`config.mk`:
```
export PLATFORM = asap7
export DESIGN_NAME = exec_sequencer_flat
export DESIGN_NICKNAME = d
export VERILOG_FILES = /design/src/rtl/exec_sequencer_pkg.sv /design/src/rtl/exec_sequencer_if.sv /design/src/rtl/exec_sequencer_instr_decoder.sv /design/src/rtl/exec_sequencer.sv /design/src/flat_wrapper.sv
export SDC_FILE = /design/constraint.sdc
export NUM_CORES = 1
export LEC_CHECK = 0
export BUFFER_PORTS_ARGS = -buffer_cell BUFx2_ASAP7_75t_R
export CAP_MARGIN = 30
export CORE_MARGIN = 1
export CORE_UTILIZATION = 53
export CORNER = BC
export CTS_BUF_LIST = BUFx16f_ASAP7_75t_R
export DETAILED_ROUTE_END_ITERATION = 8
export GPL_TIMING_DRIVEN = 0
export PLACE_DENSITY = 0.81
export SYNTH_ARGS = -nofsm -noshare
export SYNTH_HDL_FRONTEND = slang
export SYNTH_SLANG_ARGS = --single-unit
```
`constraint.sdc`:
```
# times in ps, capacitances in fF
create_clock -name clk -period 190 [get_ports clk]
set_input_delay 28.5 -clock clk [delete_from_list [all_inputs] [get_ports clk]]
set_output_delay 28.5 -clock clk [all_outputs]
set_load 1 [all_outputs]
```
`src/rtl/exec_sequencer_pkg.sv`:
```
// Shared definitions for the execute sequencer: opcodes, FSM encoding,
// instruction field positions and the control-class helper.
package exec_sequencer_pkg;

  localparam logic [3:0] OP_NOP = 4'b0000;
  localparam logic [3:0] OP_JMP = 4'b1101;
  localparam logic [3:0] OP_JZ  = 4'b1110;
  localparam logic [3:0] OP_HLT = 4'b1111;

  // Instruction field bit positions within the 16-bit word
  localparam int OPC_MSB   = 15;
  localparam int OPC_LSB   = 12;
  localparam int AM_BIT    = 11;
  localparam int RD_MSB    = 10;
  localparam int RD_LSB    = 8;
  localparam int RS1_MSB   = 7;
  localparam int RS1_LSB   = 5;
  localparam int RS2_MSB   = 4;
  localparam int RS2_LSB   = 2;
  localparam int MADDR_MSB = 4;
  localparam int MADDR_LSB = 0;

  typedef enum logic [2:0] {
    ST_IDLE   = 3'd0,
    ST_FETCH  = 3'd1,
    ST_DECODE = 3'd2,
    ST_EXEC   = 3'd3,
    ST_WB     = 3'd4,
    ST_HALT   = 3'd5
  } seq_state_t;

  // Control-flow opcodes are resolved by the sequencer and never reach the ALU
  function automatic logic is_ctrl_op(input logic [3:0] op);
    return (op == OP_NOP) || (op == OP_JMP) || (op == OP_JZ) || (op == OP_HLT);
  endfunction

endpackage

```
`src/rtl/exec_sequencer_if.sv`:
```
// Instruction-memory and execute-unit bus of the sequencer.
// master = sequencer side, slave = memory/execute side.
interface exec_sequencer_if #(
  parameter int PC_W    = 5,
  parameter int INSTR_W = 16
);

  logic               imem_rd;
  logic [PC_W-1:0]    imem_addr;
  logic [INSTR_W-1:0] imem_data;

  logic               ex_enable;
  logic [3:0]         ex_opcode;
  logic               ex_am;
  logic [2:0]         ex_rd;
  logic [2:0]         ex_rs1;
  logic [2:0]         ex_rs2;
  logic [4:0]         ex_mem_addr;
  logic [PC_W-1:0]    ex_instr_mem_addr;
  logic               ex_zero_flag;

  modport master (
    output imem_rd, imem_addr,
    input  imem_data,
    output ex_enable, ex_opcode, ex_am, ex_rd, ex_rs1, ex_rs2,
    output ex_mem_addr, ex_instr_mem_addr,
    input  ex_zero_flag
  );

  modport slave (
    input  imem_rd, imem_addr,
    output imem_data,
    input  ex_enable, ex_opcode, ex_am, ex_rd, ex_rs1, ex_rs2,
    input  ex_mem_addr, ex_instr_mem_addr,
    output ex_zero_flag
  );

endinterface

```
`src/rtl/exec_sequencer_instr_decoder.sv`:
```
// Combinational split of the instruction register into execute-unit fields
// plus the control-class flag used by the sequencer FSM.
module exec_sequencer_instr_decoder
  import exec_sequencer_pkg::*;
#(
  parameter int INSTR_W = 16
) (
  input  logic [INSTR_W-1:0] ir,
  output logic [3:0]         opcode,
  output logic               am,
  output logic [2:0]         rd,
  output logic [2:0]         rs1,
  output logic [2:0]         rs2,
  output logic [4:0]         mem_addr,
  output logic               is_ctrl
);

  // Field extraction and opcode classification
  always_comb begin
    opcode   = ir[OPC_MSB:OPC_LSB];
    am       = ir[AM_BIT];
    rd       = ir[RD_MSB:RD_LSB];
    rs1      = ir[RS1_MSB:RS1_LSB];
    rs2      = ir[RS2_MSB:RS2_LSB];
    mem_addr = ir[MADDR_MSB:MADDR_LSB];
    is_ctrl  = is_ctrl_op(ir[OPC_MSB:OPC_LSB]);
  end

endmodule

```
`src/rtl/exec_sequencer.sv`:
```
// Fetch/decode/execute sequencer for the 8-bit core. Owns the program
// counter, instruction register and the zero flag seen by JZ.
//
//   state  | meaning
//   IDLE   | waiting for start after reset
//   FETCH  | imem read strobe at address pc
//   DECODE | IR captured from imem_data
//   EXEC   | ALU: ex_enable for EX_CYCLES cycles; control: pc update
//   WB     | latch zero flag, pc+1
//   HALT   | stopped by HLT, start restarts at RESET_PC
module exec_sequencer
  import exec_sequencer_pkg::*;
#(
  parameter int              PC_W      = 5,
  parameter int              INSTR_W   = 16,
  parameter int              EX_CYCLES = 1,
  parameter logic [PC_W-1:0] RESET_PC  = '0
) (
  input  logic                clk,
  input  logic                reset,
  input  logic                start,
  exec_sequencer_if.master    bus,
  output logic [PC_W-1:0]     pc,
  output logic                busy,
  output logic                halted
);

  localparam logic [2:0] EX_LAST = 3'(EX_CYCLES - 1);

  seq_state_t         state_q, state_d;
  logic [PC_W-1:0]    pc_q, pc_d;
  logic [PC_W-1:0]    instr_pc_q;
  logic [INSTR_W-1:0] ir_q;
  logic               zf_q, zf_d;
  logic [2:0]         ex_cnt_q, ex_cnt_d;
  logic               ir_load;
  logic               imem_rd_c;
  logic               ex_enable_c;

  logic [3:0]         dec_opcode;
  logic               dec_am;
  logic [2:0]         dec_rd, dec_rs1, dec_rs2;
  logic [4:0]         dec_mem_addr;
  logic               dec_is_ctrl;

  logic [PC_W-1:0]    pc_inc;
  logic [PC_W-1:0]    jmp_target;

  exec_sequencer_instr_decoder #(
    .INSTR_W (INSTR_W)
  ) u_dec (
    .ir       (ir_q),
    .opcode   (dec_opcode),
    .am       (dec_am),
    .rd       (dec_rd),
    .rs1      (dec_rs1),
    .rs2      (dec_rs2),
    .mem_addr (dec_mem_addr),
    .is_ctrl  (dec_is_ctrl)
  );

  assign pc_inc     = pc_q + PC_W'(1);
  assign jmp_target = PC_W'(dec_mem_addr);

  // State, pc, IR, flag and execute-cycle counter registers
  always_ff @(posedge clk or posedge reset) begin
    if (reset) begin
      state_q    <= ST_IDLE;
      pc_q       <= RESET_PC;
      ir_q       <= '0;
      instr_pc_q <= '0;
      zf_q       <= 1'b0;
      ex_cnt_q   <= '0;
    end else begin
      state_q  <= state_d;
      pc_q     <= pc_d;
      zf_q     <= zf_d;
      ex_cnt_q <= ex_cnt_d;
      if (ir_load) begin
        ir_q       <= bus.imem_data;
        instr_pc_q <= pc_q;
      end
    end
  end

  // Next-state, pc/flag update and strobe generation
  always_comb begin
    state_d     = state_q;
    pc_d        = pc_q;
    zf_d        = zf_q;
    ex_cnt_d    = ex_cnt_q;
    ir_load     = 1'b0;
    imem_rd_c   = 1'b0;
    ex_enable_c = 1'b0;
    unique case (state_q)
      ST_IDLE: begin
        if (start) state_d = ST_FETCH;
      end
      ST_FETCH: begin
        imem_rd_c = 1'b1;
        state_d   = ST_DECODE;
      end
      ST_DECODE: begin
        ir_load  = 1'b1;
        ex_cnt_d = EX_LAST;
        state_d  = ST_EXEC;
      end
      ST_EXEC: begin
        if (dec_is_ctrl) begin
          state_d = ST_FETCH;
          unique case (dec_opcode)
            OP_JMP:  pc_d = jmp_target;
            OP_JZ:   pc_d = zf_q ? jmp_target : pc_inc;
            OP_HLT:  state_d = ST_HALT;
            default: pc_d = pc_inc;
          endcase
        end else begin
          ex_enable_c = 1'b1;
          if (ex_cnt_q == 3'd0) state_d = ST_WB;
          else                  ex_cnt_d = ex_cnt_q - 3'd1;
        end
      end
      ST_WB: begin
        zf_d    = bus.ex_zero_flag;
        pc_d    = pc_inc;
        state_d = ST_FETCH;
      end
      ST_HALT: begin
        if (start) begin
          pc_d    = RESET_PC;
          zf_d    = 1'b0;
          state_d = ST_FETCH;
        end
      end
      default: state_d = ST_IDLE;
    endcase
  end

  assign bus.imem_rd           = imem_rd_c;
  assign bus.imem_addr         = pc_q;
  assign bus.ex_enable         = ex_enable_c;
  assign bus.ex_opcode         = dec_opcode;
  assign bus.ex_am             = dec_am;
  assign bus.ex_rd             = dec_rd;
  assign bus.ex_rs1            = dec_rs1;
  assign bus.ex_rs2            = dec_rs2;
  assign bus.ex_mem_addr       = dec_mem_addr;
  assign bus.ex_instr_mem_addr = instr_pc_q;

  assign pc     = pc_q;
  assign busy   = (state_q == ST_FETCH) || (state_q == ST_DECODE) ||
                  (state_q == ST_EXEC)  || (state_q == ST_WB);
  assign halted = (state_q == ST_HALT);

endmodule

```
`src/flat_wrapper.sv`:
```
// flat-port wrapper written by rule: the top's interface ports become plain ports
module exec_sequencer_flat import exec_sequencer_pkg::*;
#(
  parameter int              PC_W      = 5,
  parameter int              INSTR_W   = 16,
  parameter int              EX_CYCLES = 1,
  parameter logic [PC_W-1:0] RESET_PC  = '0
)
  (clk, reset, start, pc, busy, halted, bus_imem_rd, bus_imem_addr, bus_imem_data, bus_ex_enable, bus_ex_opcode, bus_ex_am, bus_ex_rd, bus_ex_rs1, bus_ex_rs2, bus_ex_mem_addr, bus_ex_instr_mem_addr, bus_ex_zero_flag);
  exec_sequencer_if #(.PC_W(PC_W), .INSTR_W(INSTR_W)) bus_i ();
  input  logic clk;
  input  logic reset;
  input  logic start;
  output logic [PC_W-1:0] pc;
  output logic busy;
  output logic halted;
  output wire logic [$bits(bus_i.imem_rd)-1:0] bus_imem_rd;
  output wire logic [$bits(bus_i.imem_addr)-1:0] bus_imem_addr;
  input wire logic [$bits(bus_i.imem_data)-1:0] bus_imem_data;
  output wire logic [$bits(bus_i.ex_enable)-1:0] bus_ex_enable;
  output wire logic [$bits(bus_i.ex_opcode)-1:0] bus_ex_opcode;
  output wire logic [$bits(bus_i.ex_am)-1:0] bus_ex_am;
  output wire logic [$bits(bus_i.ex_rd)-1:0] bus_ex_rd;
  output wire logic [$bits(bus_i.ex_rs1)-1:0] bus_ex_rs1;
  output wire logic [$bits(bus_i.ex_rs2)-1:0] bus_ex_rs2;
  output wire logic [$bits(bus_i.ex_mem_addr)-1:0] bus_ex_mem_addr;
  output wire logic [$bits(bus_i.ex_instr_mem_addr)-1:0] bus_ex_instr_mem_addr;
  input wire logic [$bits(bus_i.ex_zero_flag)-1:0] bus_ex_zero_flag;
  assign bus_imem_rd = bus_i.imem_rd;
  assign bus_imem_addr = bus_i.imem_addr;
  assign bus_i.imem_data = bus_imem_data;
  assign bus_ex_enable = bus_i.ex_enable;
  assign bus_ex_opcode = bus_i.ex_opcode;
  assign bus_ex_am = bus_i.ex_am;
  assign bus_ex_rd = bus_i.ex_rd;
  assign bus_ex_rs1 = bus_i.ex_rs1;
  assign bus_ex_rs2 = bus_i.ex_rs2;
  assign bus_ex_mem_addr = bus_i.ex_mem_addr;
  assign bus_ex_instr_mem_addr = bus_i.ex_instr_mem_addr;
  assign bus_i.ex_zero_flag = bus_ex_zero_flag;
  exec_sequencer #(.PC_W(PC_W), .INSTR_W(INSTR_W), .EX_CYCLES(EX_CYCLES), .RESET_PC(RESET_PC)) u_core (.clk(clk), .reset(reset), .start(start), .bus(bus_i), .pc(pc), .busy(busy), .halted(halted));
endmodule
```
==> run_results.csv, run 1 <==
group,metric,value,unit
worst_setup_path,critPathBufInv,2,
finish,final_nets,313,
worst_setup_path,cp.arrival,163,ps
worst_setup_path,slowest_delay,49,ps
finish,n_antenna_cell,0,
outcome,violations,"negative setup slack",
floorplan,initial_core_util,53.8,%
cts,clkLatencyLatePin,31,ps
timing,finalClockSkew,1.90,ps
floorplan,die_y,9.10,microns
timing,setup_slack,-1.15,ps
floorplan,ioPinCount,58,
worst_setup_path,critPathLaunchType,"register",
logic_synthesis,synthXorXnorAreaFrac,0.600,%
pwr,p_total,1.91,mW
worst_setup_path,required,162,ps
routing,vias,2031,
logic_synthesis,synth-async-reset-ratio,100,%
worst_setup_path,r2r-start,"u_core.ir_q[12]",
grt,overflow,0,
logic_synthesis,synth_area_leaders,"DFFASRHQNx1, OA21x2, OR2x2",
worst_setup_path,r2r_end,"u_core.state_q[2]",
timing,fmax,5230,MHz
worst_setup_path,r2r_slack,0.2,ps
logic_synthesis,synth-simple-area-share,17.6,%
worst_setup_path,end_kind,"output pin",
worst_setup_path,crit_family,"simple AND/OR/NAND/NOR gates",
routing,first_pass_iters,3,
timing,fin_hold_ws,13.4,ps
routing,drc_errors,0,
pwr,ir_drop,11500,uV
logic_synthesis,seq_area_frac_synth,46.8,%
cts,clk_pin_slew,8,ps
logic_synthesis,yosys_register_bits,33,
placed_design,hpwl,403,microns
floorplan,dieWidth,9.10,microns
cts,root_buffer,"BUFx16f",
logic_synthesis,synthAdderAreaFrac,0,%
timing,rsz0062_at_grt,"true",
logic_synthesis,yosys.area.top_type,"DFFASRHQNx1",
logic_synthesis,synthCells,190,
worst_setup_path,crit_chain,"AND4x2 > OR5x2 > INVx2 > BUFx3",
floorplan,placeableCoreArea,49.7,sq um
cts,numClockSinks,33,
pwr,power.density,52600,nW/um^2
routing,ant_nets,0,
placed_design,gp_congestion,0.532,
routing,wirelength,530,microns
timing,tightestPinTransition,91.9,ps
logic_synthesis,netlist-cell-type-count,37,
outcome,status,"complete, but fails checks",
timing,slew_headroom,71.3,%
logic_synthesis,yosys_warnings,1,
hold_path,min_path_cells,2,
grt,grt_max_degree,34,
worst_setup_path,slowest_stage,"DFFASRHQNx1",
floorplan,dieArea,82.8,sq um
job,maxCapViolCount,0,
timing,timing.final.crit_share,101,%
timing,finalSetupViolCount,1,
timing,finalHoldViolCount,0,
placed_design,post-place-ws,-7.54,ps
hold_path,min_path_type,"primary input to register",
finish,syn2layout_area_growth,35.9,%
worst_setup_path,critical_path_class,"register to output pin",
timing,maxSlewViolCount,0,
timing,fin_crit,191,ps
routing,vias_per_cell,5.89,
logic_synthesis,ys.flop_type,"DFFASRHQNx1",
hold_path,holdPathEnd,"u_core.zf_q",
grt,grt_pass1_vias,1914,
logic_synthesis,synth_compound_area_share,24.3,%
logic_synthesis,syn_area_per_cell,0.141,sq um
floorplan,rows,26,
hold_path,hp-start,"bus_ex_zero_flag",
pwr,p_leak,19.0,nW
placed_design,io_buffers,57,
cts,cts_tree,"built",
cts,cts.path.max_buffers,2,
grt,grt.total_usage,8.36,%
cts,cts_max_level,2,
grt,grt_pass1_wl,854,microns
worst_setup_path,critical_path.max_fanout,4,
logic_synthesis,synthesis.area,26.7,sq um
cts,cts_buffers,5,
logic_synthesis,yosysTopAreaCellShare,46.8,%
routing,drtIter0Drc,33,
routing,wl_per_cell,1.54,microns
finish,drive_above_1_share,51.2,%
logic_synthesis,synth_comb_area_leader,"compound AO/OA/AOI/OAI gates",
worst_setup_path,r2r_cells,6,
==> what timing repair did <==
item                       4_1_cts  5_1_grt
pin swaps                        1        5
hold buffers                     0        0
setup buffers                    7        0
resized for setup                2        4
setup endpoints to repair       18       17
==> cells in the final DEF (no fill, tap or decap), types with 2 or more instances in the layout <==
cell and instances:
NAND2x1 8, INVx2 3, NOR2x1 4, AOI211x1 2, BUFx16f 5, BUFx2 67
OA21x2 23, AO32x1 5, DFFASRHQNx1 33, OR3x1 3, AND2x2 5, AO21x1 2
TIEHIx1 33, OR2x2 18, OAI21x1 3, AO22x1 4, AO221x1 2, BUFx3 12
INVx1 33, AND3x1 6, AO22x2 4
==> metal layers <==
layer / global-route usage, % / wire, microns / up-vias
M4: 3.75 / 54 / 33
M6: 0 / 0 / 0
M2: 17.6 / 185 / 1097
M3: 16.2 / 262 / 108
M5: 3.54 / 28 / 0
M7: 0 / 0 / -
M1: - / - / 793
==> sequential cells by signal (all words and copies together) (netlist names) <==
| name | count |
|---|---|
| u_core.ir_q | 16 |
| u_core.bus.ex_instr_mem_addr | 5 |
| u_core.bus.imem_addr | 5 |
| u_core.ex_cnt_q | 3 |
| u_core.state_q | 3 |
| u_core.zf_q | 1 |
==> kinds of logic (layout without fill, tap and decap cells) <==
group                  count (synthesis)  in the layout
other                                  1             33
AND/OR/NAND/NOR                       51             51
flip-flops                            33             33
buffers and inverters                 51            122
AO/OA/AOI/OAI                         53             53
XOR/XNOR                               1              1
==> stage by stage <==
stage / utilization, % / cells / setup TNS, ps / cell area, sq um
floorplan: - / 222 / 0 / 28.1
global placement: 68.1 / 331 / -63.7 / 33.8
detailed placement: 68.1 / 331 / -71.0 / 33.8
CTS: 72.8 / 345 / -2.43 / 36.2
global route: 73.2 / 345 / -12.0 / 36.3
finish: 73.2 / 345 / -1.15 / 36.3
==> final cells by class <==
type                    count  area (sq um)
fillers                   256          13.3
flip-flops and latches     33          12.5
multi-input cells         105          11.4
repair buffers             65          5.04
clock buffers               5          1.60
inverters                  35          1.60
well taps                  52          1.52
tie cells                  33          1.44
plain buffers              15          1.15
clock inverters             2         0.102
==> where the power goes <==
group          internal, mW  switching (mW)  total, mW
registers             0.444          0.0801      0.524
clock network         0.242           0.109      0.351
logic                 0.566           0.472       1.04
total                  1.25           0.661       1.91
==> cells in the mapped netlist, types with 2 or more instances <==
cell / n
INVx1: 34
DFFASRHQNx1: 33
OA21x2: 23
OR2x2: 18
BUFx2: 12
NAND2x1: 8
AND3x1: 6
AND2x2: 5
AO32x1: 5
AO22x1: 4
AO22x2: 4
NOR2x1: 4
BUFx3: 3
OAI21x1: 3
OR3x1: 3
AO21x1: 2
AO221x1: 2
AOI211x1: 2
==> worst max-delay path by stage <==
stage / startpoint / to / slack (ps) / depth (start not counted)
after detailed placement: u_core.state_q[2] / u_core.ir_q[14] / -8 / 6
after CTS: u_core.ir_q[15] / bus_ex_enable / -2 / 4
after global routing: u_core.ir_q[12] / bus_ex_enable / -5 / 4
after global placement: u_core.state_q[2] / u_core.ir_q[0] / -7 / 6
after floorplan: u_core.state_q[2] / u_core.ir_q[12] / 8 / 6
final: u_core.ir_q[14] / bus_ex_enable / -1 / 4
(Power assumes the default switching activity.)
==> run 2, diff against run 1 <==
- CORE_MARGIN: 1 -> 3
==> run_results.csv, run 2 (synthesis results as in run 1) <==
group,metric,value,unit
cts,cts_tree,"built",
grt,grt_pass1_wl,1010,microns
worst_setup_path,critPathBufInv,3,
routing,drc_errors,0,
floorplan,die_y,13.1,microns
timing,fin_crit,190,ps
pwr,power.density,53000,nW/um^2
timing,finalSetupViolCount,0,
grt,grt_pass1_vias,1991,
cts,root_buffer,"BUFx16f",
worst_setup_path,crit_family,"flip-flops",
timing,timing.final.crit_share,99.9,%
finish,top_register,"u_core.ir_q",
floorplan,dieWidth,13.1,microns
placed_design,io_buffers,57,
floorplan,dieArea,172,sq um
grt,overflow,0,
timing,slew_headroom,71.1,%
routing,wirelength,655,microns
floorplan,placeableCoreArea,47.7,sq um
routing,wl_per_cell,1.88,microns
placed_design,gp_congestion,0.523,
finish,syn2layout_area_growth,37.7,%
routing,vias,2064,
grt,grt_use_m2,8.44,%
grt,m4_usage,3.13,%
finish,final_common_cell,"BUFx2",
timing,setup_slack,0.250,ps
grt,grt.total_usage,4.65,%
grt,busiest_layer,"M3",
worst_setup_path,required,162,ps
worst_setup_path,critPathLaunchType,"register",
timing,finalHoldViolCount,0,
finish,finish.instance_area,36.8,sq um
cts,clkLatencyLatePin,31,ps
cts,cts.path.max_buffers,2,
routing,drtIter0Drc,60,
pwr,p_total,1.95,mW
grt,grt_max_degree,34,
cts,cts_buffers,5,
pwr,p_leak,19.7,nW
finish,post-route-util,77.1,%
placed_design,hpwl,510,microns
timing,finalClockSkew,1.72,ps
floorplan,ioPinCount,58,
finish,final_nets,317,
finish,fill_cells,254,
timing,fmax,5270,MHz
worst_setup_path,slowest_delay,41,ps
worst_setup_path,crit_chain,"BUFx6f > AOI211x1 > OR5x2 > INVx1 > BUFx3",
worst_setup_path,critical_path_class,"register to output pin",
worst_setup_path,slowest_stage,"DFFASRHQNx1",
routing,first_pass_iters,4,
finish,n_antenna_cell,0,
outcome,status,"complete, no violations",
pwr,ir_drop,12300,uV
cts,numClockSinks,33,
finish,largest_reg_flops,16,
worst_setup_path,end_kind,"output pin",
placed_design,detailed_place.area,33.8,sq um
routing,ant_nets,0,
grt,gr-usage-m3,8.92,%
floorplan,rows,25,
timing,rsz0062_at_grt,"true",
timing,maxSlewViolCount,0,
cts,hold_buffers,0,
finish,drive_above_1_share,52.7,%
finish,final_cell_mix,"BUFx2, INVx1, DFFASRHQNx1, TIEHIx1, OA21x2",
job,maxCapViolCount,0,
routing,vias_per_cell,5.93,
hold_path,min_path_type,"primary input to register",
cts,clk_pin_slew,8,ps
cts,cts_max_level,2,
placed_design,post-place-ws,-7.77,ps
timing,tightestPinTransition,92.6,ps
worst_setup_path,critical_path.max_fanout,4,
floorplan,initial_core_util,56.0,%
worst_setup_path,cp.arrival,161,ps
## run 2: cell count changes in the layout (fill, tap and decap cells not counted)
cell / before / now
BUFx6f: 0 / 2
AO22x1: 4 / 1
AO22x2: 4 / 7
BUFx3: 12 / 14
INVx4: 1 / 0
INVx3: 0 / 1
INVx1: 33 / 34
## run 2: stage by stage
step / hold slack, ps / setup TNS [ps] / cells
global route: 12.1 / -8.90 / 348
detailed placement: 41.7 / -76.0 / 329
CTS: 12.7 / -3.05 / 344
global placement: 40.7 / -61.1 / 329
finish: 13.3 / 0 / 348
floorplan: 33.9 / 0 / 222
## run 2: power by group
group	switching [mW]	leakage (nW)	internal, mW	total (mW)
registers	0.0753	3.87	0.443	0.519
logic	0.490	14.1	0.581	1.07
clock network	0.116	1.73	0.244	0.360
## run 2: per-layer routing
layer / wire, microns / vias up
M1: - / 802
M2: 216 / 1100
M3: 290 / 125
M4: 91 / 37
M5: 57 / 0
M6: 0 / 0
M7: 0 / -
## run 2: what timing repair did
| item | in CTS | in global routing |
|---|---|---|
| endpoints found under the hold margin | 0 | 0 |
| setup buffers | 7 | 3 |
| pin swaps | 2 | 3 |
| endpoints found under the setup margin | 19 | 16 |
| resized for setup | 2 | 4 |
## run 2: final cells by class
cell class              count  area, sq um  share of cell area [%]
flip-flops and latches     33         12.5                    34.0
multi-input cells         105         11.4                    31.0
repair buffers             68         5.37                    14.6
clock buffers               5         1.60                    4.36
inverters                  35         1.56                    4.24
well taps                  50         1.46                    3.96
tie cells                  33         1.44                    3.92
plain buffers              16         1.30                    3.52
clock inverters             3        0.175                   0.475
## run 2: worst register-to-register path, stage by stage, from the launching register on
cell	delay [ps]
DFFASRHQNx1	41
BUFx6f	15
AND4x2	26
BUFx3	15
AO31x2	20
OAI21x1	12
BUFx6f	17
AOI221x1	12
OA21x2	18
## run 2: path summary, 6_finish.rpt
check                                         from                       to  slack (ps)  depth (start not counted)
min in group asynchronous                    reset           u_core.ir_q[5]          17                          2
worst min register to register  u_core.ex_cnt_q[1]       u_core.ex_cnt_q[1]          42                          1
max in group asynchronous                    reset  u_core.bus.imem_addr[2]         120                          3
worst max register to register     u_core.ir_q[13]  u_core.bus.imem_addr[0]           2                          8
worst max-delay path               u_core.ir_q[13]            bus_ex_enable         0.3                          5
worst min-delay path              bus_ex_zero_flag              u_core.zf_q          13                          2
==> run 3, diff against run 2 <==
- ABC_AREA: unset -> 1
- CORE_UTILIZATION: 53 -> 54
==> run_results.csv, run 3 <==
group,metric,value,unit
logic_synthesis,synthXorXnorAreaFrac,2.17,%
grt,grt_pass1_vias,2162,
hold_path,min_path_type,"primary input to register",
grt,grt_max_degree,18,
finish,fill_cells,285,
worst_setup_path,critical_path_class,"register to output pin",
grt,overflow,0,
logic_synthesis,yosys_register_bits,33,
finish,final_nets,358,
worst_setup_path,crit_chain,"INVx5 > NAND2x2 > INVx3 > NAND2x2 > NAND2x1 > BUFx3",
worst_setup_path,end_kind,"output pin",
cts,cts_tree,"built",
job,maxCapViolCount,0,
timing,finalSetupViolCount,0,
cts,numClockSinks,33,
pwr,power.density,48700,nW/um^2
worst_setup_path,slowest_delay,52,ps
routing,wl_m2,211,microns
worst_setup_path,cp.arrival,158,ps
routing,ant_nets,0,
cts,root_buffer,"BUFx16f",
cts,cts_max_level,2,
logic_synthesis,synth_common_cells,"NOR2x1, DFFASRHQNx1, INVx1",
grt,grt_pass1_wl,1100,microns
timing,finalHoldViolCount,0,
routing,vias_per_cell,5.65,
cts,cts.path.max_buffers,2,
placed_design,io_buffers,57,
pwr,ir_drop,11200,uV
logic_synthesis,synth_area_leaders,"DFFASRHQNx1, NOR2x1, AO21x1",
timing,slew_headroom,64.9,%
timing,timing.final.crit_share,98.1,%
worst_setup_path,crit_family,"flip-flops",
timing,finalClockSkew,1.72,ps
pwr,p_leak,20.4,nW
routing,wl_per_cell,1.89,microns
logic_synthesis,ys.flop_type,"DFFASRHQNx1",
worst_setup_path,critPathLaunchType,"register",
logic_synthesis,yosys.area.top_type,"DFFASRHQNx1",
timing,fmax,5360,MHz
routing,drc_errors,0,
worst_setup_path,critPathBufInv,3,
routing,vias,2205,
cts,clk_pin_slew,8,ps
routing,wirelength,736,microns
routing,first_pass_iters,4,
routing,wl_m4,94,microns
floorplan,dieArea,179,sq um
logic_synthesis,seq_area_frac_synth,42.4,%
floorplan,placeableCoreArea,51.6,sq um
finish,syn2layout_area_growth,35.5,%
logic_synthesis,synthCells,225,
logic_synthesis,yosys_warnings,1,
floorplan,ioPinCount,58,
placed_design,dp_cells,367,
finish,n_antenna_cell,0,
routing,drtIter0Drc,65,
placed_design,gp_congestion,0.532,
grt,grt.total_usage,4.83,%
logic_synthesis,syn_area_per_cell,0.131,sq um
logic_synthesis,yosysTopAreaCellShare,42.4,%
floorplan,rows,26,
finish,final_common_cell,"BUFx2",
placed_design,hpwl,574,microns
cts,clkLatencyLatePin,31,ps
timing,fin_crit,186,ps
logic_synthesis,synth-async-reset-ratio,100,%
floorplan,die_y,13.4,microns
cts,cts_buffers,5,
logic_synthesis,synth_compound_area_share,20.4,%
logic_synthesis,netlist-cell-type-count,24,
timing,maxSlewViolCount,0,
finish,final_cell_mix,"BUFx2, INVx1, NOR2x1, DFFASRHQNx1, TIEHIx1",
logic_synthesis,synthAdderAreaFrac,0,%
worst_setup_path,r2r_slack,5,ps
worst_setup_path,critical_path.max_fanout,5,
worst_setup_path,required,162,ps
finish,drive_above_1_share,34.6,%
logic_synthesis,synth_comb_area_leader,"simple AND/OR/NAND/NOR gates",
timing,tightestPinTransition,112,ps
floorplan,dieWidth,13.4,microns
routing,wl_m3,369,microns
worst_setup_path,slowest_stage,"DFFASRHQNx1",
finish,final_cell_count_no_fill,390,
floorplan,initial_core_util,57.2,%
logic_synthesis,synthesis.area,29.5,sq um
outcome,status,"complete, no violations",
pwr,p_total,1.95,mW
finish,top_register,"u_core.ir_q",
logic_synthesis,synth-simple-area-share,24.1,%
worst_setup_path,cpMostUsedCell,"NAND2x2",
finish,largest_reg_flops,16,
logic_synthesis,synthMostInstantiatedCell,"NOR2x1",
run 3: cell count changes after synthesis, moves of 10 or more:
cell     change
AOI21x1     +10
NAND2x1     +14
NOR2x1      +30
OA21x2      -22
AO21x1      +24
OR2x2       -18
OAI21x1     +16
run 3: through the flow:
step	area (sq um)	util, %	hold WS (ps)	setup WS, ps	TNS, ps
2_1_floorplan	30.9	-	29.5	4.51	0
3_3_place_gp	36.6	71.0	37.2	-6.26	-28.7
3_5_place_dp	36.8	71.4	37.2	-7.54	-39.8
4_1_cts	39.0	75.7	10.1	-2.32	-2.36
5_1_grt	40.0	77.5	9.75	-2.48	-3.30
6_report	40.0	77.5	10.8	3.54	0
run 3: cell type report:
cell class	instances	area [sq um]	share of cell area [%]
tie cells	33	1.44	3.61
inverters	39	1.85	4.63
flip-flops and latches	33	12.5	31.3
repair buffers	74	5.77	14.4
clock buffers	5	1.60	4.01
plain buffers	17	1.34	3.36
well taps	52	1.52	3.79
multi-input cells	135	13.8	34.6
clock inverters	2	0.102	0.255
run 3: path summary, 6_finish.rpt:
kind	endpoint	cells past startpoint	from
max in group asynchronous	u_core.ir_q[0]	3	reset
worst min-delay path	u_core.ir_q[11]	2	bus_imem_data[11]
worst max-delay path	busy	6	u_core.state_q[2]
worst max register to register	u_core.bus.imem_addr[3]	7	u_core.ir_q[15]
min in group asynchronous	u_core.ir_q[9]	2	reset
worst min register to register	u_core.ex_cnt_q[2]	1	u_core.ex_cnt_q[2]
run 3: what timing repair did:
item	4_1_cts	5_1_grt
gates cloned	0	0
setup buffers	5	11
endpoints found under the setup margin	7	8
hold buffers	0	0
resized for setup	2	1
pin swaps	1	3
run 3: kinds of logic (layout without fill, tap and decap cells):
logic type             count (synthesis)  after routing
flip-flops                            33             33
AND/OR/NAND/NOR                       73             73
buffers and inverters                 56            137
other                                  1             33
AO/OA/AOI/OAI                         58             58
XOR/XNOR                               4              4
run 3: layer usage:
metal  track usage [%]  share of wire, %  vias up
M1                   -                 -      878
M4                2.76                13       48
M2                8.56                29     1125
M5                2.62               8.3        0
M3                9.70                50      154
M6                   0                 0        0
M7                   0                 0        -
run 3: power by group:
part	total, mW	internal [mW]	leakage (nW)	switching, mW
Sequential	0.497	0.398	3.65	0.0992
Combinational	1.10	0.500	15.0	0.598
Clock	0.352	0.242	1.68	0.111
